Note: the PDK is modified. The flow below ran on IHP SG13G2 with a modified .lib file, in which the cells' delays, pin capacitances and power were randomly rescaled. The results are therefore not those of the original IHP SG13G2. The other PDK files (.lef, .gds, wire RC) are unchanged.

==> config.mk <==
export PLATFORM = ihp-sg13g2
export DESIGN_NAME = adder
export DESIGN_NICKNAME = d
export VERILOG_FILES = /design/src/rtl/adder_pkg.sv /design/src/rtl/adder_cla4.sv /design/src/rtl/adder.sv
export SDC_FILE = /design/constraint.sdc
export NUM_CORES = 1
export LEC_CHECK = 0
export BUFFER_PORTS_ARGS = -buffer_cell sg13g2_buf_1
export CAP_MARGIN = 20
export CORE_MARGIN = 20
export CORE_UTILIZATION = 50
export CTS_CLUSTER_SIZE = 5
export DETAILED_ROUTE_END_ITERATION = 10
export LIB_FILES = /design/modified/sg13g2_stdcell_typ_1p20V_25C.lib
export PLACE_DENSITY = 0.77
export SYNTH_ARGS = -nofsm -noshare
export SYNTH_HDL_FRONTEND = slang
export SYNTH_SLANG_ARGS = --single-unit
==> constraint.sdc <==
create_clock -name clk -period 2.7 [get_ports clk]
set_input_delay 0.135 -clock clk [delete_from_list [all_inputs] [get_ports clk]]
set_output_delay 0.135 -clock clk [all_outputs]
set_load 0.01 [all_outputs]
==> src/rtl/adder_pkg.sv <==
// Shared definitions for the adder: default word width and lookahead group size.
`ifndef WORD
`define WORD 42
`endif

package adder_pkg;

    localparam int unsigned WORD  = `WORD;
    localparam int unsigned GROUP = 4;

    // Always allocate room for bit WIDTH, so the carry out appears in the padded sum.
    function automatic int unsigned num_groups(input int unsigned width);
        return width / GROUP + 1;
    endfunction

endpackage

==> src/rtl/adder_cla4.sv <==
// 4-bit carry-lookahead slice: bit sums plus group generate/propagate. Purely combinational.
module adder_cla4 (
    input  logic [3:0] a_i,
    input  logic [3:0] b_i,
    input  logic       cin_i,
    output logic [3:0] sum_o,
    output logic       g_o,
    output logic       p_o
);

    logic [3:0] g;
    logic [3:0] p;
    logic [3:0] c;

    always_comb begin
        g    = a_i & b_i;
        p    = a_i ^ b_i;
        c[0] = cin_i;
        c[1] = g[0] | (p[0] & cin_i);
        c[2] = g[1] | (p[1] & g[0]) | (p[1] & p[0] & cin_i);
        c[3] = g[2] | (p[2] & g[1]) | (p[2] & p[1] & g[0]) | (p[2] & p[1] & p[0] & cin_i);
        sum_o = p ^ c;
        g_o   = g[3] | (p[3] & g[2]) | (p[3] & p[2] & g[1]) | (p[3] & p[2] & p[1] & g[0]);
        p_o   = &p;
    end

endmodule

==> src/rtl/adder.sv <==
// Registered WIDTH-bit adder built from chained 4-bit lookahead groups.
// Define ADDER_FLAGS_EN to add the carry_out and overflow flag outputs.
module adder
    import adder_pkg::*;
#(
    parameter int unsigned WIDTH = WORD
) (
    input  logic             clk,
    input  logic             rst_n,
    input  logic [WIDTH-1:0] Ain,
    input  logic [WIDTH-1:0] Bin,
    input  logic             in_valid,
    output logic [WIDTH-1:0] add_out,
    output logic             out_valid
`ifdef ADDER_FLAGS_EN
    ,
    output logic             carry_out,
    output logic             overflow
`endif
);

    localparam int unsigned NumGroups = num_groups(WIDTH);
    localparam int unsigned PadW      = NumGroups * GROUP;

    logic [PadW-1:0]      a_pad;
    logic [PadW-1:0]      b_pad;
    logic [PadW-1:0]      sum_pad;
    logic [NumGroups-1:0] grp_g;
    logic [NumGroups-1:0] grp_p;
    logic [NumGroups:0]   grp_c;

    assign a_pad    = {{(PadW - WIDTH){1'b0}}, Ain};
    assign b_pad    = {{(PadW - WIDTH){1'b0}}, Bin};
    assign grp_c[0] = 1'b0;

    for (genvar i = 0; i < NumGroups; i++) begin : gen_grp
        adder_cla4 u_cla4 (
            .a_i   (a_pad[GROUP*i +: GROUP]),
            .b_i   (b_pad[GROUP*i +: GROUP]),
            .cin_i (grp_c[i]),
            .sum_o (sum_pad[GROUP*i +: GROUP]),
            .g_o   (grp_g[i]),
            .p_o   (grp_p[i])
        );
        assign grp_c[i+1] = grp_g[i] | (grp_p[i] & grp_c[i]);
    end

    logic [WIDTH-1:0] sum_d, sum_q;
    logic             valid_d, valid_q;

    always_comb begin
        sum_d   = sum_q;
        valid_d = in_valid;
        if (in_valid) begin
            sum_d = sum_pad[WIDTH-1:0];
        end
    end

    always_ff @(posedge clk or negedge rst_n) begin
        if (!rst_n) begin
            sum_q   <= '0;
            valid_q <= 1'b0;
        end else begin
            sum_q   <= sum_d;
            valid_q <= valid_d;
        end
    end

    assign add_out   = sum_q;
    assign out_valid = valid_q;

`ifdef ADDER_FLAGS_EN
    logic carry_d, carry_q;
    logic ovf_d, ovf_q;
    logic unused_top;

    // Operand padding is zero, so every padded bit from WIDTH up is zero except the carry.
    always_comb begin
        carry_d = carry_q;
        ovf_d   = ovf_q;
        if (in_valid) begin
            carry_d = |sum_pad[PadW-1:WIDTH];
            ovf_d   = (Ain[WIDTH-1] == Bin[WIDTH-1]) && (sum_pad[WIDTH-1] != Ain[WIDTH-1]);
        end
    end

    always_ff @(posedge clk or negedge rst_n) begin
        if (!rst_n) begin
            carry_q <= 1'b0;
            ovf_q   <= 1'b0;
        end else begin
            carry_q <= carry_d;
            ovf_q   <= ovf_d;
        end
    end

    assign carry_out  = carry_q;
    assign overflow   = ovf_q;
    assign unused_top = grp_c[NumGroups];
`else
    logic unused_top;
    assign unused_top = ^{grp_c[NumGroups], sum_pad[PadW-1:WIDTH]};
`endif

endmodule

==> ihp-sg13g2_excerpts/config.mk <==
# Some lines of ihp-sg13g2/config.mk
# The design's config.mk overrides what is set with ?=.
export DONT_USE_CELLS += \
sg13g2_lgcp_1 \
sg13g2_sighold \
sg13g2_slgcp_1 \
sg13g2_dfrbp_2
export IO_PLACER_V ?= Metal2
export IO_PLACER_H ?= Metal3
export CORE_MARGIN ?= 17.5
export PLACE_DENSITY ?= 0.65
export MIN_ROUTING_LAYER    ?= Metal2
export MAX_ROUTING_LAYER    ?= Metal5
==> ihp-sg13g2_excerpts/tech.lef <==
# Some lines of ihp-sg13g2/lef/sg13g2_tech.lef
LAYER Metal2
  TYPE ROUTING ;
  DIRECTION VERTICAL ;
  PITCH 0.48 ;
  WIDTH 0.20 ;
END Metal2
LAYER Metal3
  TYPE ROUTING ;
  DIRECTION HORIZONTAL ;
  PITCH 0.42 ;
  WIDTH 0.20 ;
END Metal3
LAYER Metal4
  TYPE ROUTING ;
  DIRECTION VERTICAL ;
  PITCH 0.48 ;
  WIDTH 0.20 ;
END Metal4
LAYER Metal5
  TYPE ROUTING ;
  DIRECTION HORIZONTAL ;
  PITCH 0.42 ;
  WIDTH 0.20 ;
END Metal5
# Some lines of ihp-sg13g2/lef/sg13g2_stdcell.lef
SITE CoreSite
  CLASS CORE ;
  SIZE 0.48 BY 3.78 ;
END CoreSite
==> ihp-sg13g2_excerpts/setRC.tcl <==
# Some lines of ihp-sg13g2/setRC.tcl
# kohm/um and pF/um, for estimates until the routed wires are extracted.
set_layer_rc -layer Metal2 -resistance 2.53519E-03 -capacitance 1.69121E-04
set_layer_rc -layer Metal3 -resistance 1.54329E-03 -capacitance 1.82832E-04
set_layer_rc -layer Metal4 -resistance 6.31424E-04 -capacitance 1.66454E-04
set_layer_rc -layer Metal5 -resistance 6.84051E-04 -capacitance 8.57431E-05
set_wire_rc -signal -resistance 2.07259E-03 -capacitance 1.73072E-04
set_wire_rc -clock -resistance 2.48603E-03 -capacitance 1.44812E-04
==> ihp-sg13g2_excerpts/modified/cells.lib <==
/* Modified .lib (not the original IHP SG13G2 values) */
/* Excerpt of the modified library that the flow read. Cells: for some kinds of gate, the type with
   the most total area after synthesis of run 1. Some cells of the worst setup path after synthesis
   of run 1 are included. Delay tables are given for some arcs of that path, cut to the rows and
   columns near its slews and loads. Of an arc's conditions, only those that set its delay on the
   path are kept. Further tables are examples, with their first few index points only. Other cells,
   attributes and tables are omitted. */
/* /design/modified/sg13g2_stdcell_typ_1p20V_25C.lib (modified) */
library (sg13g2_stdcell_typ_1p20V_25C) {
  delay_model : table_lookup;
  capacitive_load_unit (1,pf);
  leakage_power_unit : "1pW";
  time_unit : "1ns";
  voltage_unit : "1V";
  nom_voltage : 1.2;
  power_lut_template (POWER_7x7ds1) {
    variable_1 : input_transition_time;
    variable_2 : total_output_net_capacitance;
  }
  lu_table_template (TIMING_DELAY_7x7ds1) {
    variable_1 : input_net_transition;
    variable_2 : total_output_net_capacitance;
  }
  power_lut_template (passive_POWER_7x1ds1) {
    variable_1 : input_transition_time;
  }
  cell (sg13g2_a21oi_1) {
    area : 9.072;
    cell_leakage_power : 64.1071;
    pin (Y) {
      direction : "output";
      function : "!((A1*A2)+B1)";
    }
    pin (A1) {
      direction : "input";
      capacitance : 0.00277281;
      rise_capacitance : 0.00274705;
      fall_capacitance : 0.00279857;
    }
    pin (A2) {
      direction : "input";
      capacitance : 0.00280553;
      rise_capacitance : 0.00284815;
      fall_capacitance : 0.00276291;
    }
    pin (B1) {
      direction : "input";
      capacitance : 0.00264803;
      rise_capacitance : 0.0027129;
      fall_capacitance : 0.00258317;
    }
  }
  cell (sg13g2_a221oi_1) {
    area : 14.5152;
    pin (Y) {
      direction : "output";
      function : "!((A1*A2)+(B1*B2)+C1)";
      timing () {
        related_pin : "B2";
        timing_sense : negative_unate;
        timing_type : combinational;
        when : "(A1 * !A2 * B1 * !C1)";
        cell_rise (TIMING_DELAY_7x7ds1) {
          index_1 ("0.0186, 0.0966");
          index_2 ("0.001, 0.0234, 0.039");
          values ( \
            "0.080502, 0.230175, 0.333115", \
            "0.1022, 0.253192, 0.356382" \
          );
        }
      }
    }
    pin (A1) {
      direction : "input";
      capacitance : 0.00272923;
      rise_capacitance : 0.00270595;
      fall_capacitance : 0.0027525;
    }
    pin (A2) {
      direction : "input";
      capacitance : 0.00276227;
      rise_capacitance : 0.0028067;
      fall_capacitance : 0.00271785;
    }
    pin (B1) {
      direction : "input";
      capacitance : 0.00269057;
      rise_capacitance : 0.00268291;
      fall_capacitance : 0.00269822;
    }
    pin (B2) {
      direction : "input";
      capacitance : 0.00277894;
      rise_capacitance : 0.00283843;
      fall_capacitance : 0.00271946;
    }
    pin (C1) {
      direction : "input";
      capacitance : 0.00262743;
      rise_capacitance : 0.0026987;
      fall_capacitance : 0.00255616;
    }
  }
  cell (sg13g2_and2_1) {
    area : 9.072;
    cell_leakage_power : 61.9245;
    pin (X) {
      direction : "output";
      function : "(A*B)";
      timing () {
        related_pin : "A";
        timing_sense : positive_unate;
        timing_type : combinational;
        cell_rise (TIMING_DELAY_7x7ds1) {
          index_1 ("0.0186, 0.0966");
          index_2 ("0.001, 0.0234");
          values ( \
            "0.0444193, 0.0905049", \
            "0.0659864, 0.112724" \
          );
        }
      }
    }
    pin (A) {
      direction : "input";
      capacitance : 0.0022883;
      rise_capacitance : 0.00228993;
      fall_capacitance : 0.00228667;
    }
    pin (B) {
      direction : "input";
      capacitance : 0.00228251;
      rise_capacitance : 0.00233055;
      fall_capacitance : 0.00223447;
    }
  }
  cell (sg13g2_buf_1) {
    area : 7.2576;
    cell_leakage_power : 71.7061;
    pin (X) {
      direction : "output";
      function : "A";
    }
    pin (A) {
      direction : "input";
      capacitance : 0.00185598;
      rise_capacitance : 0.00188004;
      fall_capacitance : 0.00183192;
    }
  }
  cell (sg13g2_buf_8) {
    area : 23.5872;
    pin (X) {
      direction : "output";
      function : "A";
      timing () {
        related_pin : "A";
        timing_sense : positive_unate;
        timing_type : combinational;
        cell_rise (TIMING_DELAY_7x7ds1) {
          index_1 ("0.0186, 0.0966");
          index_2 ("0.001, 0.1872");
          values ( \
            "0.0486072, 0.111979", \
            "0.0815003, 0.145895" \
          );
        }
      }
    }
    pin (A) {
      direction : "input";
      capacitance : 0.00702394;
      rise_capacitance : 0.00714126;
      fall_capacitance : 0.00690663;
    }
  }
  cell (sg13g2_dfrbpq_1) {
    area : 48.9888;
    cell_leakage_power : 245.048;
    pin (Q) {
      direction : "output";
      function : "IQ";
      timing () {
        related_pin : "CLK";
        timing_sense : non_unate;
        timing_type : rising_edge;
        cell_rise (TIMING_DELAY_7x7ds1) {
          index_1 ("0.0186, 0.0966, 0.174");
          index_2 ("0.001, 0.0234, 0.039");
          values ( \
            "0.161001, 0.228203, 0.272818", \
            "0.199699, 0.267493, 0.312228", \
            "0.226139, 0.293807, 0.338531" \
          );
        }
      }
    }
    pin (CLK) {
      direction : "input";
      capacitance : 0.00227114;
      rise_capacitance : 0.00243487;
      fall_capacitance : 0.00208012;
      internal_power () {
        rise_power (passive_POWER_7x1ds1) {
          index_1 ("0.0186, 0.0966, 0.174");
          values ( \
            "0.0127038, 0.0122596, 0.0122899" \
          );
        }
      }
    }
    pin (D) {
      direction : "input";
      capacitance : 0.00116409;
      rise_capacitance : 0.00115581;
      fall_capacitance : 0.00117237;
    }
    pin (RESET_B) {
      direction : "input";
      capacitance : 0.00417106;
      rise_capacitance : 0.0041792;
      fall_capacitance : 0.00416427;
    }
    ff (IQ,IQN) {
      clear : "RESET_B'";
      clocked_on : "CLK";
      next_state : "D";
    }
  }
  cell (sg13g2_inv_1) {
    area : 5.4432;
    cell_leakage_power : 36.5419;
    pin (Y) {
      direction : "output";
      function : "!(A)";
      timing () {
        related_pin : "A";
        timing_sense : negative_unate;
        timing_type : combinational;
        cell_rise (TIMING_DELAY_7x7ds1) {
          index_1 ("0.0186, 0.0966, 0.174");
          index_2 ("0.001, 0.0234, 0.039");
          values ( \
            "0.0117219, 0.0483912, 0.0730381", \
            "0.022705, 0.072606, 0.0982349", \
            "0.0281918, 0.0917871, 0.120405" \
          );
        }
      }
    }
    pin (A) {
      direction : "input";
      capacitance : 0.00240866;
      rise_capacitance : 0.00245213;
      fall_capacitance : 0.0023652;
    }
  }
  cell (sg13g2_mux2_1) {
    area : 18.144;
    cell_leakage_power : 120.706;
    pin (X) {
      direction : "output";
      function : "(!S*A0)+(S*A1)";
      timing () {
        related_pin : "A0";
        timing_sense : positive_unate;
        timing_type : combinational;
        cell_rise (TIMING_DELAY_7x7ds1) {
          index_1 ("0.0186, 0.0966");
          index_2 ("0.001, 0.0234, 0.039");
          values ( \
            "0.0544337, 0.103091, 0.133675", \
            "0.0789026, 0.127789, 0.15844" \
          );
        }
      }
    }
    pin (A0) {
      direction : "input";
      capacitance : 0.00208541;
      rise_capacitance : 0.00211726;
      fall_capacitance : 0.00205356;
    }
    pin (A1) {
      direction : "input";
      capacitance : 0.00216346;
      rise_capacitance : 0.00219518;
      fall_capacitance : 0.00213174;
    }
    pin (S) {
      direction : "input";
      capacitance : 0.00378773;
      rise_capacitance : 0.00382244;
      fall_capacitance : 0.00375302;
    }
  }
  cell (sg13g2_nand2_1) {
    area : 7.2576;
    cell_leakage_power : 34.1232;
    pin (Y) {
      direction : "output";
      function : "!(A*B)";
    }
    pin (A) {
      direction : "input";
      capacitance : 0.00282821;
      rise_capacitance : 0.00286909;
      fall_capacitance : 0.00278734;
    }
    pin (B) {
      direction : "input";
      capacitance : 0.00291856;
      rise_capacitance : 0.00303411;
      fall_capacitance : 0.002803;
    }
  }
  cell (sg13g2_nand3_1) {
    area : 9.072;
    pin (Y) {
      direction : "output";
      function : "!(A*B*C)";
      timing () {
        related_pin : "B";
        timing_sense : negative_unate;
        timing_type : combinational;
        cell_fall (TIMING_DELAY_7x7ds1) {
          index_1 ("0.0186, 0.0966, 0.174");
          index_2 ("0.001, 0.0234, 0.039");
          values ( \
            "0.0378535, 0.133937, 0.199967", \
            "0.0563036, 0.158376, 0.22474", \
            "0.0684702, 0.180774, 0.248296" \
          );
        }
      }
    }
    pin (A) {
      direction : "input";
      capacitance : 0.00282217;
      rise_capacitance : 0.00285743;
      fall_capacitance : 0.00278692;
    }
    pin (B) {
      direction : "input";
      capacitance : 0.0029493;
      rise_capacitance : 0.00305261;
      fall_capacitance : 0.00284599;
    }
    pin (C) {
      direction : "input";
      capacitance : 0.00291959;
      rise_capacitance : 0.00303825;
      fall_capacitance : 0.00280093;
    }
  }
  cell (sg13g2_nor2_1) {
    area : 7.2576;
    cell_leakage_power : 32.3402;
    pin (Y) {
      direction : "output";
      function : "!(A+B)";
      internal_power () {
        related_pin : "B";
        rise_power (POWER_7x7ds1) {
          index_1 ("0.0186, 0.0966, 0.174");
          index_2 ("0.001, 0.0234, 0.039");
          values ( \
            "0.00212556, 0.00252312, 0.00252551", \
            "0.00204618, 0.0022821, 0.0023159", \
            "0.00219281, 0.00226105, 0.00227917" \
          );
        }
      }
    }
    pin (A) {
      direction : "input";
      capacitance : 0.00282783;
      rise_capacitance : 0.00280133;
      fall_capacitance : 0.00285434;
    }
    pin (B) {
      direction : "input";
      capacitance : 0.00271473;
      rise_capacitance : 0.00278328;
      fall_capacitance : 0.00264617;
    }
  }
  cell (sg13g2_nor4_2) {
    area : 21.7728;
    pin (Y) {
      direction : "output";
      function : "!(A+B+C+D)";
      timing () {
        related_pin : "A";
        timing_sense : negative_unate;
        timing_type : combinational;
        cell_rise (TIMING_DELAY_7x7ds1) {
          index_1 ("0.0186, 0.0966, 0.174");
          index_2 ("0.001, 0.0468");
          values ( \
            "0.0767308, 0.266419", \
            "0.0942954, 0.284363", \
            "0.105787, 0.297841" \
          );
        }
      }
    }
    pin (A) {
      direction : "input";
      capacitance : 0.00535576;
      rise_capacitance : 0.00529389;
      fall_capacitance : 0.00541762;
    }
    pin (B) {
      direction : "input";
      capacitance : 0.00531696;
      rise_capacitance : 0.00530082;
      fall_capacitance : 0.00533309;
    }
    pin (C) {
      direction : "input";
      capacitance : 0.00527502;
      rise_capacitance : 0.00530114;
      fall_capacitance : 0.00524889;
    }
    pin (D) {
      direction : "input";
      capacitance : 0.00514659;
      rise_capacitance : 0.00531837;
      fall_capacitance : 0.00497481;
    }
  }
  cell (sg13g2_o21ai_1) {
    area : 9.072;
    cell_leakage_power : 67.1192;
    pin (Y) {
      direction : "output";
      function : "!((A1+A2)*B1)";
      timing () {
        related_pin : "A1";
        timing_sense : negative_unate;
        timing_type : combinational;
        cell_fall (TIMING_DELAY_7x7ds1) {
          index_1 ("0.0186, 0.0966");
          index_2 ("0.001, 0.0234");
          values ( \
            "0.0273422, 0.0834166", \
            "0.0431952, 0.104167" \
          );
        }
      }
    }
    pin (A1) {
      direction : "input";
      capacitance : 0.00273096;
      rise_capacitance : 0.00280599;
      fall_capacitance : 0.00265593;
    }
    pin (A2) {
      direction : "input";
      capacitance : 0.00270589;
      rise_capacitance : 0.00285731;
      fall_capacitance : 0.00255446;
    }
    pin (B1) {
      direction : "input";
      capacitance : 0.0025998;
      rise_capacitance : 0.00267269;
      fall_capacitance : 0.00252691;
    }
  }
  cell (sg13g2_or2_1) {
    area : 9.072;
    cell_leakage_power : 65.4901;
    pin (X) {
      direction : "output";
      function : "(A+B)";
    }
    pin (A) {
      direction : "input";
      capacitance : 0.0017775;
      rise_capacitance : 0.0017707;
      fall_capacitance : 0.0017843;
    }
    pin (B) {
      direction : "input";
      capacitance : 0.00165393;
      rise_capacitance : 0.00169125;
      fall_capacitance : 0.00161659;
    }
  }
  cell (sg13g2_or4_1) {
    area : 14.5152;
    pin (X) {
      direction : "output";
      function : "(A+B+C+D)";
      timing () {
        related_pin : "A";
        timing_sense : positive_unate;
        timing_type : combinational;
        cell_fall (TIMING_DELAY_7x7ds1) {
          index_1 ("0.0186, 0.0966");
          index_2 ("0.001, 0.0234, 0.039");
          values ( \
            "0.14906, 0.218634, 0.251484", \
            "0.170008, 0.239565, 0.27299" \
          );
        }
      }
    }
    pin (A) {
      direction : "input";
      capacitance : 0.00186325;
      rise_capacitance : 0.00187273;
      fall_capacitance : 0.00185377;
    }
    pin (B) {
      direction : "input";
      capacitance : 0.00179795;
      rise_capacitance : 0.00182322;
      fall_capacitance : 0.00177268;
    }
    pin (C) {
      direction : "input";
      capacitance : 0.00177436;
      rise_capacitance : 0.00181107;
      fall_capacitance : 0.00173766;
    }
    pin (D) {
      direction : "input";
      capacitance : 0.00171525;
      rise_capacitance : 0.00179033;
      fall_capacitance : 0.00164017;
    }
  }
  cell (sg13g2_xnor2_1) {
    area : 14.5152;
    cell_leakage_power : 116.86;
    pin (Y) {
      direction : "output";
      function : "!(A^B)";
      internal_power () {
        related_pin : "B";
        rise_power (POWER_7x7ds1) {
          index_1 ("0.0186, 0.0966, 0.174");
          index_2 ("0.001, 0.0234");
          values ( \
            "0.00835239, 0.00831768", \
            "0.00799834, 0.00816388", \
            "0.0080042, 0.00817851" \
          );
        }
      }
    }
    pin (A) {
      direction : "input";
      capacitance : 0.00607153;
      rise_capacitance : 0.00610738;
      fall_capacitance : 0.00603569;
    }
    pin (B) {
      direction : "input";
      capacitance : 0.00549537;
      rise_capacitance : 0.00551838;
      fall_capacitance : 0.00547237;
    }
  }
  cell (sg13g2_xor2_1) {
    area : 14.5152;
    pin (X) {
      direction : "output";
      function : "(A^B)";
      timing () {
        related_pin : "B";
        timing_sense : positive_unate;
        timing_type : combinational;
        when : "!A";
        cell_rise (TIMING_DELAY_7x7ds1) {
          index_1 ("0.0186, 0.0966");
          index_2 ("0.001, 0.0234");
          values ( \
            "0.0681215, 0.185046", \
            "0.0966202, 0.215521" \
          );
        }
      }
    }
    pin (A) {
      direction : "input";
      capacitance : 0.00620489;
      rise_capacitance : 0.00627874;
      fall_capacitance : 0.00613103;
    }
    pin (B) {
      direction : "input";
      capacitance : 0.00554646;
      rise_capacitance : 0.00563411;
      fall_capacitance : 0.00545881;
    }
  }
}
(results with the modified .lib)
; The excerpt's cells in the synthesized netlist of run 1
[synth_cell_usage]
columns = cell, n, total_area_um2
row1 = dfrbpq_1, 43, 2106.5
row2 = xnor2_1, 63, 914.5
row3 = nor2_1, 62, 450.0
row4 = a21oi_1, 49, 444.5
row5 = o21ai_1, 37, 335.7
row6 = mux2_1, 18, 326.6
row7 = buf_1, 37, 268.5
row8 = xor2_1, 18, 261.3
row9 = nand2_1, 31, 225.0
row10 = a221oi_1, 9, 130.6
row11 = inv_1, 23, 125.2
row12 = nand3_1, 10, 90.7
row13 = or2_1, 8, 72.6
row14 = buf_8, 3, 70.8
row15 = and2_1, 7, 63.5
row16 = nor4_2, 2, 43.5
row17 = or4_1, 2, 29.0
row18 = types not in the excerpt (15), 69, 770.8
row19 = all cells, 491, 6729.3

; Cell delays on the worst setup path before layout of run 1
; No wires, ideal clock.
[synth_launch]
kind = input to register
port_arrival_ns = 0.1350
[synth_path_arcs]
columns = cell, arc, edges, input_transition_ns, load_cap_pF, arc_delay_ns
row1 = buf_8, A -> X, rise -> rise, 0.0000, 0.0170, 0.0462
row2 = xor2_1, B -> X, rise -> rise, 0.0184, 0.0116, 0.1236
row3 = nand3_1, B -> Y, rise -> fall, 0.1122, 0.0018, 0.0627
row4 = or4_1, A -> X, fall -> fall, 0.0426, 0.0029, 0.1613
row5 = nand4_1, C -> Y, fall -> rise, 0.0334, 0.0032, 0.0325
row6 = buf_4, A -> X, rise -> rise, 0.0294, 0.0196, 0.0799
row7 = o21ai_1, A1 -> Y, rise -> fall, 0.0323, 0.0110, 0.0555
row8 = a21oi_2, A1 -> Y, fall -> rise, 0.0493, 0.0227, 0.0886
row9 = a21oi_2, A1 -> Y, rise -> fall, 0.0898, 0.0077, 0.0581
row10 = a221oi_1, B2 -> Y, fall -> rise, 0.0402, 0.0053, 0.1153
row11 = nor4_2, A -> Y, rise -> fall, 0.1020, 0.0138, 0.0571
row12 = a21oi_2, B1 -> Y, fall -> rise, 0.0390, 0.0165, 0.0706
row13 = nor4_1, B -> Y, rise -> fall, 0.0719, 0.0054, 0.0448
row14 = nor4_2, A -> Y, fall -> rise, 0.0313, 0.0054, 0.0976
row15 = a21o_1, A1 -> X, rise -> rise, 0.0747, 0.0030, 0.0848
row16 = nand3_1, B -> Y, rise -> fall, 0.0223, 0.0012, 0.0395
[synth_capture]
arrival_time_ns = 1.3530
required_ns = 2.5767
slack_ns = 1.2237

(results with the modified .lib)
==> impl_metrics.tcl, run 1 <==
set metrics [dict create \
    cts_tree "done" \
    clockBufferDepth 2 \
    crit_chain "buf_1, a21o_1, a221oi_1, or4_1, nand4_1, o21ai_1, a21oi_2, o21ai_1, a221oi_1, nor4_2, a21oi_2, nor4_1, nor4_2, a21o_1, nand3_1" \
    cts_buffers 9 \
    drt_wl_total_um 14570 \
    drt_iter0_drc 176 \
    grt_pass1_wl_um 22800 \
    dieWidth_um 156.0 \
    min_period_ps 1735 \
    fin_crit_sh 0.6427 \
    coreArea_um2 12680 \
    critPathCaptureType "flop" \
    fin_worst_skew_ps 0 \
    cts.clk_slew.worst_paths_ps 40 \
    hold_class "input port to flop" \
    max_freq_ghz 0.5762 \
    grt_max_degree 9 \
    ir_worst_vdd_mv 5.359 \
    nNetsFinal 691 \
    gp_congestion 0.5712 \
    min_to "out_valid$_DFF_PN0_" \
    drv_fanout 0 \
    syn_avg_cell_area_um2 13.71 \
    ys_types 32 \
    die_area_um2 24340 \
    rsz0062_at_grt "no" \
    ff2ff_setup_slack_ps 2280 \
    syn_area_um2 6730 \
    critPathArrivalTime_ps 1800 \
    slew_violations 0 \
    post_cts_resized 0 \
    synth_top_area_share 0.3130 \
    r2r-start "add_out[20]$_DFFE_PN0P_" \
    finalHoldViolCount 0 \
    overflow 0 \
    grt_pass1_vias 3538 \
    ios 130 \
    via_count 3549 \
    synth_area_leaders "dfrbpq_1 (31%), xnor2_1 (14%), nor2_1 (6.7%), a21oi_1 (6.6%), o21ai_1 (5.0%)" \
    outcome "finished clean" \
    io_buffers 129 \
    start_util 0.5307 \
    yosys_warnings 1 \
    ys_seq_area_frac 0.3130 \
    rr_endpoint "add_out[20]$_DFFE_PN0P_" \
    root_buffer "buf_4" \
    syn_nets 578 \
    crit_fanout 6 \
    synth_seq_cells 43 \
    crit_required_ps 2770 \
    holdPathStages 1 \
    fin_tns_setup_ps 0 \
    setup_viol 0 \
    drtAntennaViolNets 0 \
    diodes 0 \
    layout_common_cells "buf_1 (146), xnor2_1 (63), nor2_1 (62)" \
    antenna_found_initial 0 \
    syn_inst 491 \
    yosys.area.top_type "dfrbpq_1" \
    tightest_slew_ps 243.9 \
    powerDensity_nw_per_um2 262.1 \
    wire_per_inst_um 24.00 \
    cpMaxStageDelayCell "nand4_1" \
    drive_gt1_frac 0.02801 \
    holdCritStartpoint "in_valid" \
    ys.flop_type "dfrbpq_1" \
    rows 29 \
    slew_headroom 0.9027 \
    cts_hold_buf 0 \
    drc 0 \
    die_h_um 156.0 \
    place_hpwl_um 12400 \
    p_leak_uw 0.1578 \
    crit_type "input port to flop" \
    area_growth_pct 12.35 \
    drv_cap 0 \
    htreeDepth 3 \
    tap_cells 0 \
    mostFrequentLayoutCell "buf_1" \
    r2r.worst_path.cells 2 \
    grt_usage 0.08146 \
    start_kind "input port" \
    postCtsSetupBuffers 0 \
    cpPeakStageDelay_ps 220 \
    first_pass_iters 4 \
    insertion_delay_ps 180 \
    vias_per_cell 5.847 \
    report.power.total_uw 1982 \
    clock-sinks 43 \
]
[stage by stage]
stage | setup WS [ps] | cell area (µm²) | utilization | instances | hold WS (ps)
after CTS | 967.4 | 7561 | 0.5962 | 607 | 89.46
after global placement | 874.5 | 7403 | 0.5838 | 593 | 255.9
final | 964.6 | 7561 | 0.5962 | 607 | 99.41
after detailed placement | 784.4 | 7403 | 0.5838 | 593 | 258.8
after global routing | 837.5 | 7561 | 0.5962 | 607 | 85.55
after floorplan | 1224 | 6730 | - | 491 | 168.2
[cells in the mapped netlist, types with 8 or more instances]
cell type / n
nand2_1: 31
mux2_1: 18
a21o_1: 16
o21ai_1: 37
inv_1: 23
xnor2_1: 63
nor3_1: 11
nand3_1: 10
a21oi_1: 49
or2_1: 8
a22oi_1: 8
a221oi_1: 9
buf_1: 37
nor2_1: 62
dfrbpq_1: 43
xor2_1: 18
[critical path: cells and delay by family]
family	cells	cell delay, ps
and+or+nand+nor	6	710
buffers and inverters	1	80
AOI/OAI and AO/OA	8	880
[area by class of cell]
class / instances / area [µm²]
Timing Repair Buffer: 146 / 1060
Sequential cell: 43 / 2107
Fill cell: 705 / 5120
Multi-Input combinational cell: 381 / 4111
Clock buffer: 9 / 130.6
Clock inverter: 5 / 27.22
Inverter: 23 / 125.2
[registers in the layout, summed over array words and instances, names as in the netlist]
name and count:
add_out 42, out_valid 1
[metal layers]
layer   vias to the layer above  wire, µm  track usage  share of wire
Metal1                     1907         -            -              -
Metal2                     1575      8033       0.2141           0.55
Metal3                       67      6092       0.1199           0.42
Metal4                        0       444     0.003802          0.030
Metal5                        -         0            0              0
[power breakdown]
part / switching, µW / total, µW / internal (µW)
clock: 145 / 258 / 113
combinational: 271 / 512 / 241
sequential: 38.2 / 1210 / 1170
[worst max-delay path by stage]
| stage | from | to | slack [ps] | cells past startpoint |
|---|---|---|---|---|
| detailed placement | Bin[0] | add_out[41]$_DFFE_PN0P_ | 780 | 15 |
| finish | Bin[0] | add_out[41]$_DFFE_PN0P_ | 960 | 15 |
| floorplan | Bin[5] | add_out[41]$_DFFE_PN0P_ | 1220 | 16 |
| global placement | Bin[0] | add_out[41]$_DFFE_PN0P_ | 870 | 15 |
| CTS | Bin[0] | add_out[41]$_DFFE_PN0P_ | 970 | 15 |
| global route | Bin[0] | add_out[38]$_DFFE_PN0P_ | 840 | 15 |
[kinds of logic after synthesis]
| kind of cell | count (synthesis) | synth area share |
|---|---|---|
| AO/OA/AOI/OAI | 122 | 0.1849 |
| XOR/XNOR | 81 | 0.1747 |
| buffers and inverters | 67 | 0.07603 |
| flip-flops | 43 | 0.3130 |
| multiplexers | 18 | 0.04853 |
| AND/OR/NAND/NOR | 160 | 0.2028 |
(Power assumes the default switching activity.)
==> run 2, diff against run 1 <==
--- a/config.mk
+++ b/config.mk
@@ -8,11 +8,11 @@
 export BUFFER_PORTS_ARGS = -buffer_cell sg13g2_buf_1
 export CAP_MARGIN = 20
 export CORE_MARGIN = 20
-export CORE_UTILIZATION = 50
+export CORE_UTILIZATION = 49
 export CTS_CLUSTER_SIZE = 5
 export DETAILED_ROUTE_END_ITERATION = 10
 export LIB_FILES = /design/modified/sg13g2_stdcell_typ_1p20V_25C.lib
-export PLACE_DENSITY = 0.77
+export PLACE_DENSITY = 0.79
 export SYNTH_ARGS = -nofsm -noshare
 export SYNTH_HDL_FRONTEND = slang
 export SYNTH_SLANG_ARGS = --single-unit
==> constraint.sdc (replaced) <==
create_clock -name clk -period 1.5 [get_ports clk]
set_input_delay 0.075 -clock clk [delete_from_list [all_inputs] [get_ports clk]]
set_output_delay 0.075 -clock clk [all_outputs]
set_load 0.01 [all_outputs]
(results with the modified .lib)
==> run 2 against run 1 <==
Count of clock-buffer cells in the layout stayed put. Worst hold slack worse by 4.8 ps. Flip-flop and latch count stayed put. Critical endpoint unchanged. Clock power is 71% higher. Critical path depth is 1 higher. Worst setup slack worse by 800 ps. Cell count is 3.8% higher. Combinational power is 86% higher. Critical path type unchanged.
==> impl_metrics.tcl, run 2 (synthesis results as in run 1) <==
set metrics [dict create \
    dpl.cell_count 616 \
    metal4_length_um 366 \
    finish.utilization 0.5842 \
    mostFrequentLayoutCell "buf_1" \
    ios 130 \
    tap_cells 0 \
    clock-sinks 43 \
    cp_top_family "simple AND/OR/NAND/NOR gates" \
    critPathCaptureType "flop" \
    layout_common_cells "buf_1 (169), xnor2_1 (63), nor2_1 (62)" \
    crit_chain "buf_1, buf_1, and3_1, a221oi_1, or4_1, nand4_1, o21ai_1, a21oi_2, o21ai_1, a221oi_1, nor4_2, a21oi_2, nor4_1, nor4_2, a21o_1, nand3_1" \
    largest_reg_flops 42 \
    cts_hold_buf 0 \
    drt_iter0_drc 162 \
    p_comb_frac 0.265 \
    drtAntennaViolNets 0 \
    overflow 0 \
    postCtsSetupBuffers 0 \
    insertion_delay_ps 180 \
    io_buffers 129 \
    coreArea_um2 13230 \
    drt_wl_total_um 14860 \
    tightest_slew_ps 183.6 \
    grt_pass1_vias 3633 \
    dieWidth_um 157.2 \
    area_growth_pct 14.83 \
    rsz0062_at_grt "no" \
    outcome "finished clean" \
    grt_max_degree 9 \
    hold_class "input port to flop" \
    nNetsFinal 714 \
    cts_tree "done" \
    p_int_uw 2763 \
    use_metal3 0.1273 \
    drc 0 \
    cts.clk_slew.worst_paths_ps 40 \
    rows 30 \
    ir_worst_vdd_mv 6.683 \
    critPathArrivalTime_ps 1400 \
    start_util 0.5088 \
    first_pass_iters 4 \
    via_count 3633 \
    vias_per_cell 5.767 \
    metal2_usage 0.2055 \
    fin_crit_sh 0.8871 \
    fin_worst_skew_ps 0 \
    min_period_ps 1331 \
    swShare 0.2279 \
    antenna_found_initial 0 \
    power_switching_uw 815.5 \
    cts_buffers 9 \
    grt_usage 0.08091 \
    max_freq_ghz 0.7515 \
    grt-busiest-layer "Metal2" \
    wirelength_metal2_um 7715 \
    instances_no_fill 630 \
    powerDensity_nw_per_um2 463.1 \
    wire_per_inst_um 23.59 \
    place_hpwl_um 12770 \
    die_area_um2 24710 \
    grt_pass1_wl_um 22920 \
    crit_type "input port to flop" \
    sequentialPowerShare 0.611 \
    path_buf_inv 2 \
    drive_gt1_frac 0.02698 \
    htreeDepth 3 \
    die_h_um 157.2 \
    root_buffer "buf_4" \
    start_kind "input port" \
    drv_fanout 0 \
    crit_fanout 5 \
    post_cts_resized 0 \
    crit_required_ps 1570 \
    dr_wl_metal3_um 6750 \
    setup_viol 0 \
    cpMaxStageDelayCell "nor4_2" \
    clkPwrFrac 0.123 \
    finalHoldViolCount 0 \
    p_leak_uw 0.1669 \
    drv_cap 0 \
    cpPeakStageDelay_ps 150 \
    grt_util_metal4 0 \
    diodes 0 \
    slew_violations 0 \
    gp_congestion 0.5466 \
    clockBufferDepth 2 \
    report.power.total_uw 3579 \
    slew_headroom 0.9268 \
]
## run 2: area by class of cell
| class | count | area, µm² |
|---|---|---|
| inverters | 23 | 125.2 |
| clock buffers | 9 | 130.6 |
| multi-input cells | 381 | 4111 |
| fillers | 755 | 5499 |
| flip-flops and latches | 43 | 2107 |
| repair buffers | 169 | 1227 |
| clock inverters | 5 | 27.22 |
## run 2: final timing paths
kind	from	end	slack [ps]	cells after the start
worst max-delay path	Bin[0]	add_out[41]$_DFFE_PN0P_	170	16
worst min-delay path	in_valid	add_out[39]$_DFFE_PN0P_	90	2
worst max register to register	add_out[34]$_DFFE_PN0P_	add_out[34]$_DFFE_PN0P_	1080	2
worst min register to register	add_out[0]$_DFFE_PN0P_	add_out[0]$_DFFE_PN0P_	270	2
max in group asynchronous	rst_n	add_out[34]$_DFFE_PN0P_	920	3
min in group asynchronous	rst_n	add_out[4]$_DFFE_PN0P_	140	1
## run 2: power by group through the flow
stage | registers (µW) | clock network (µW) | logic (µW)
after floorplan | 2240 | 0 | 573
after detailed placement | 2200 | 0 | 958
final | 2190 | 441 | 950
after CTS | 2190 | 456 | 959
after global routing | 2210 | 501 | 1060
after global placement | 2200 | 0 | 919
## run 2: metal layers
layer	vias to the layer above	part of all wire
Metal1	1944	-
Metal4	4	0.025
Metal5	-	0.0020
Metal2	1604	0.52
Metal3	81	0.45
## run 2: per-stage QoR
stage / hold slack [ps] / worst slack, ps / instance area (µm²) / TNS [ps]
2_1_floorplan: 108.2 / 83.67 / 6730 / 0
6_report: 94.65 / 169.3 / 7728 / 0
3_3_place_gp: 255.8 / 43.40 / 7570 / 0
5_1_grt: 96.07 / 34.16 / 7728 / 0
3_5_place_dp: 257.7 / -32.45 / 7570 / -40.06
4_1_cts: 92.33 / 163.5 / 7728 / 0
==> run 3, diff against run 2 <==
--- a/config.mk
+++ b/config.mk
@@ -7,12 +7,14 @@
 export LEC_CHECK = 0
 export BUFFER_PORTS_ARGS = -buffer_cell sg13g2_buf_1
 export CAP_MARGIN = 20
+export CELL_PAD_IN_SITES_DETAIL_PLACEMENT = 0
+export CELL_PAD_IN_SITES_GLOBAL_PLACEMENT = 1
 export CORE_MARGIN = 20
-export CORE_UTILIZATION = 49
+export CORE_UTILIZATION = 40
 export CTS_CLUSTER_SIZE = 5
 export DETAILED_ROUTE_END_ITERATION = 10
 export LIB_FILES = /design/modified/sg13g2_stdcell_typ_1p20V_25C.lib
-export PLACE_DENSITY = 0.79
+export PLACE_DENSITY_LB_ADDON = 0.1
 export SYNTH_ARGS = -nofsm -noshare
 export SYNTH_HDL_FRONTEND = slang
 export SYNTH_SLANG_ARGS = --single-unit
==> constraint.sdc (replaced) <==
create_clock -name clk -period 1.25 [get_ports clk]
set_input_delay 0.0625 -clock clk [delete_from_list [all_inputs] [get_ports clk]]
set_output_delay 0.0625 -clock clk [all_outputs]
set_load 0.01 [all_outputs]
(results with the modified .lib)
==> run 3 against run 2 <==
Sequential share of layout area decreased by 3.4 points. Combinational power up 32%. Critical path type unchanged. Highest routed layer is now Metal4. Clock power rose by 27%. Core utilization down 3.5 points. Largest cell class unchanged. Sequential power increased by 20%. Cell count up 18%. Clock skew stayed put. Global-route usage fell by 0.31 points. Flip-flop and latch count unchanged. Total power rose by 24%. Count of clock-buffer cells in the layout unchanged.
==> impl_metrics.tcl, run 3 (synthesis results as in run 1) <==
set metrics [dict create \
    diodes 0 \
    slew_violations 0 \
    setup_viol 0 \
    drv_fanout 0 \
    rsz0062_at_grt "yes" \
    p_int_uw 3408 \
    crit_required_ps 1320 \
    cts_tree "done" \
    drc 0 \
    max_freq_ghz 0.8001 \
    gp_congestion 0.5318 \
    finish.utilization 0.5488 \
    critPathCaptureType "flop" \
    fin_area_um2 8840 \
    wire_per_inst_um 21.70 \
    n_fill_cell 967 \
    cts_buffers 9 \
    hold_class "input port to flop" \
    fin_crit_sh 0.9999 \
    clockBufferDepth 2 \
    fin_worst_skew_ps 0 \
    use_metal3 0.1220 \
    holdWs_ps 40.52 \
    finalHoldViolCount 0 \
    dpl-instance-area_um2 8397 \
    drv_cap 0 \
    report.power.total_uw 4431 \
    grt-busiest-layer "Metal2" \
    io_buffers 129 \
    largest_reg_flops 42 \
    crit_fanout 5 \
    grt_pass1_wl_um 25810 \
    power_switching_uw 1022 \
    crit_type "input port to flop" \
    sequentialPowerShare 0.590 \
    slew_headroom 0.9141 \
    root_buffer "buf_4" \
    grt_util_metal4 0 \
    grt_pass1_vias 4167 \
    rows 33 \
    layout_common_cells "buf_1 (265), xnor2_1 (63), nor2_1 (57)" \
    tap_cells 0 \
    overflow 0 \
    place_hpwl_um 13710 \
    grt_usage 0.07776 \
    start_util 0.4178 \
    antenna_found_initial 0 \
    critPathArrivalTime_ps 1320 \
    min_period_ps 1250 \
    p_leak_uw 0.2203 \
    drtAntennaViolNets 0 \
    htreeDepth 3 \
    tightest_slew_ps 215.4 \
    swShare 0.2307 \
    dieWidth_um 169.7 \
    cts.clk_slew.worst_paths_ps 40 \
    grt_max_degree 9 \
    nNetsFinal 827 \
    ios 130 \
    area_growth_pct 31.36 \
    drive_gt1_frac 0.06191 \
    drt_wl_total_um 16130 \
    first_pass_iters 4 \
    die_area_um2 28800 \
    metal2_usage 0.1980 \
    powerDensity_nw_per_um2 501.2 \
    fin_tns_setup_ps 0 \
    via_count 3892 \
    start_kind "input port" \
    seqCellArea_um2 2107 \
    clock-sinks 43 \
    coreArea_um2 16110 \
    p_comb_frac 0.283 \
    drt_iter0_drc 173 \
    multi_input_area_um2 4191 \
    clkPwrFrac 0.127 \
    vias_per_cell 5.238 \
    die_h_um 169.7 \
    insertion_delay_ps 190 \
    ir_worst_vdd_mv 6.869 \
    cts_hold_buf 0 \
    outcome "finished clean" \
    mostFrequentLayoutCell "buf_1" \
]
[run 3: changes by cell type in the layout (fill, tap and decap cells not counted)]
| cell | previous run | this run |
|---|---|---|
| nor2_1 | 62 | 57 |
| nor3_2 | 1 | 2 |
| buf_1 | 169 | 265 |
| buf_8 | 0 | 5 |
| nor4_2 | 2 | 6 |
| buf_2 | 0 | 9 |
| a21oi_1 | 49 | 47 |
| nor3_1 | 11 | 10 |
| buf_16 | 0 | 3 |
| nor2_2 | 0 | 5 |
| nor4_1 | 6 | 2 |
| a21oi_2 | 3 | 5 |
[run 3: cell type report]
class / instances / share of cell area
Sequential cell: 43 / 0.2383
Multi-Input combinational cell: 381 / 0.4741
Inverter: 23 / 0.01416
Clock buffer: 9 / 0.01478
Timing Repair Buffer: 282 / 0.2555
Clock inverter: 5 / 0.003079
[run 3: timing repair]
action	4_1_cts	5_1_grt
gates resized for setup	18	13
pin swaps	19	8
setup buffers	5	3
setup endpoints to repair	3	10
[run 3: critical path: stages]
cell,delay [ps]
buf_16,40
xor2_1,130
nand3_1,90
or4_1,170
nand4_1,50
o21ai_1,50
a21oi_2,70
a21oi_2,60
a221oi_1,130
nor4_2,50
a21oi_2,110
nor4_2,50
nor4_2,120
a21o_1,90
nand3_1,40
[run 3: worst paths after layout]
check / start / to / slack [ps] / cells past startpoint
min reg2reg: add_out[38]$_DFFE_PN0P_ / add_out[38]$_DFFE_PN0P_ / 270 / 2
min in group asynchronous: rst_n / add_out[5]$_DFFE_PN0P_ / 160 / 1
min: in_valid / add_out[0]$_DFFE_PN0P_ / 40 / 2
max reg2reg: add_out[33]$_DFFE_PN0P_ / add_out[33]$_DFFE_PN0P_ / 840 / 2
max in group asynchronous: rst_n / add_out[13]$_DFFE_PN0P_ / 720 / 3
max: Ain[4] / add_out[41]$_DFFE_PN0P_ / 0.1 / 15
[run 3: through the flow]
step / setup slack [ps] / instances
after floorplan: -126.9 / 491
after global routing: -127.7 / 743
after detailed placement: -234.3 / 722
after CTS: -3.902 / 741
final: 0.1319 / 743
after global placement: -157.8 / 722
[run 3: power groups by stage]
stage / sequential, µW / clock (µW) / combinational (µW)
3_5_place_dp: 2640 / 0 / 1230
6_report: 2620 / 562 / 1250
3_3_place_gp: 2630 / 0 / 1200
5_1_grt: 2640 / 643 / 1410
4_1_cts: 2620 / 593 / 1270
2_1_floorplan: 2690 / 0 / 700
[run 3: metal layers]
layer	wire length [µm]	vias up
Metal1	-	2176
Metal2	8667	1650
Metal3	7078	66
Metal4	380	0
Metal5	0	-
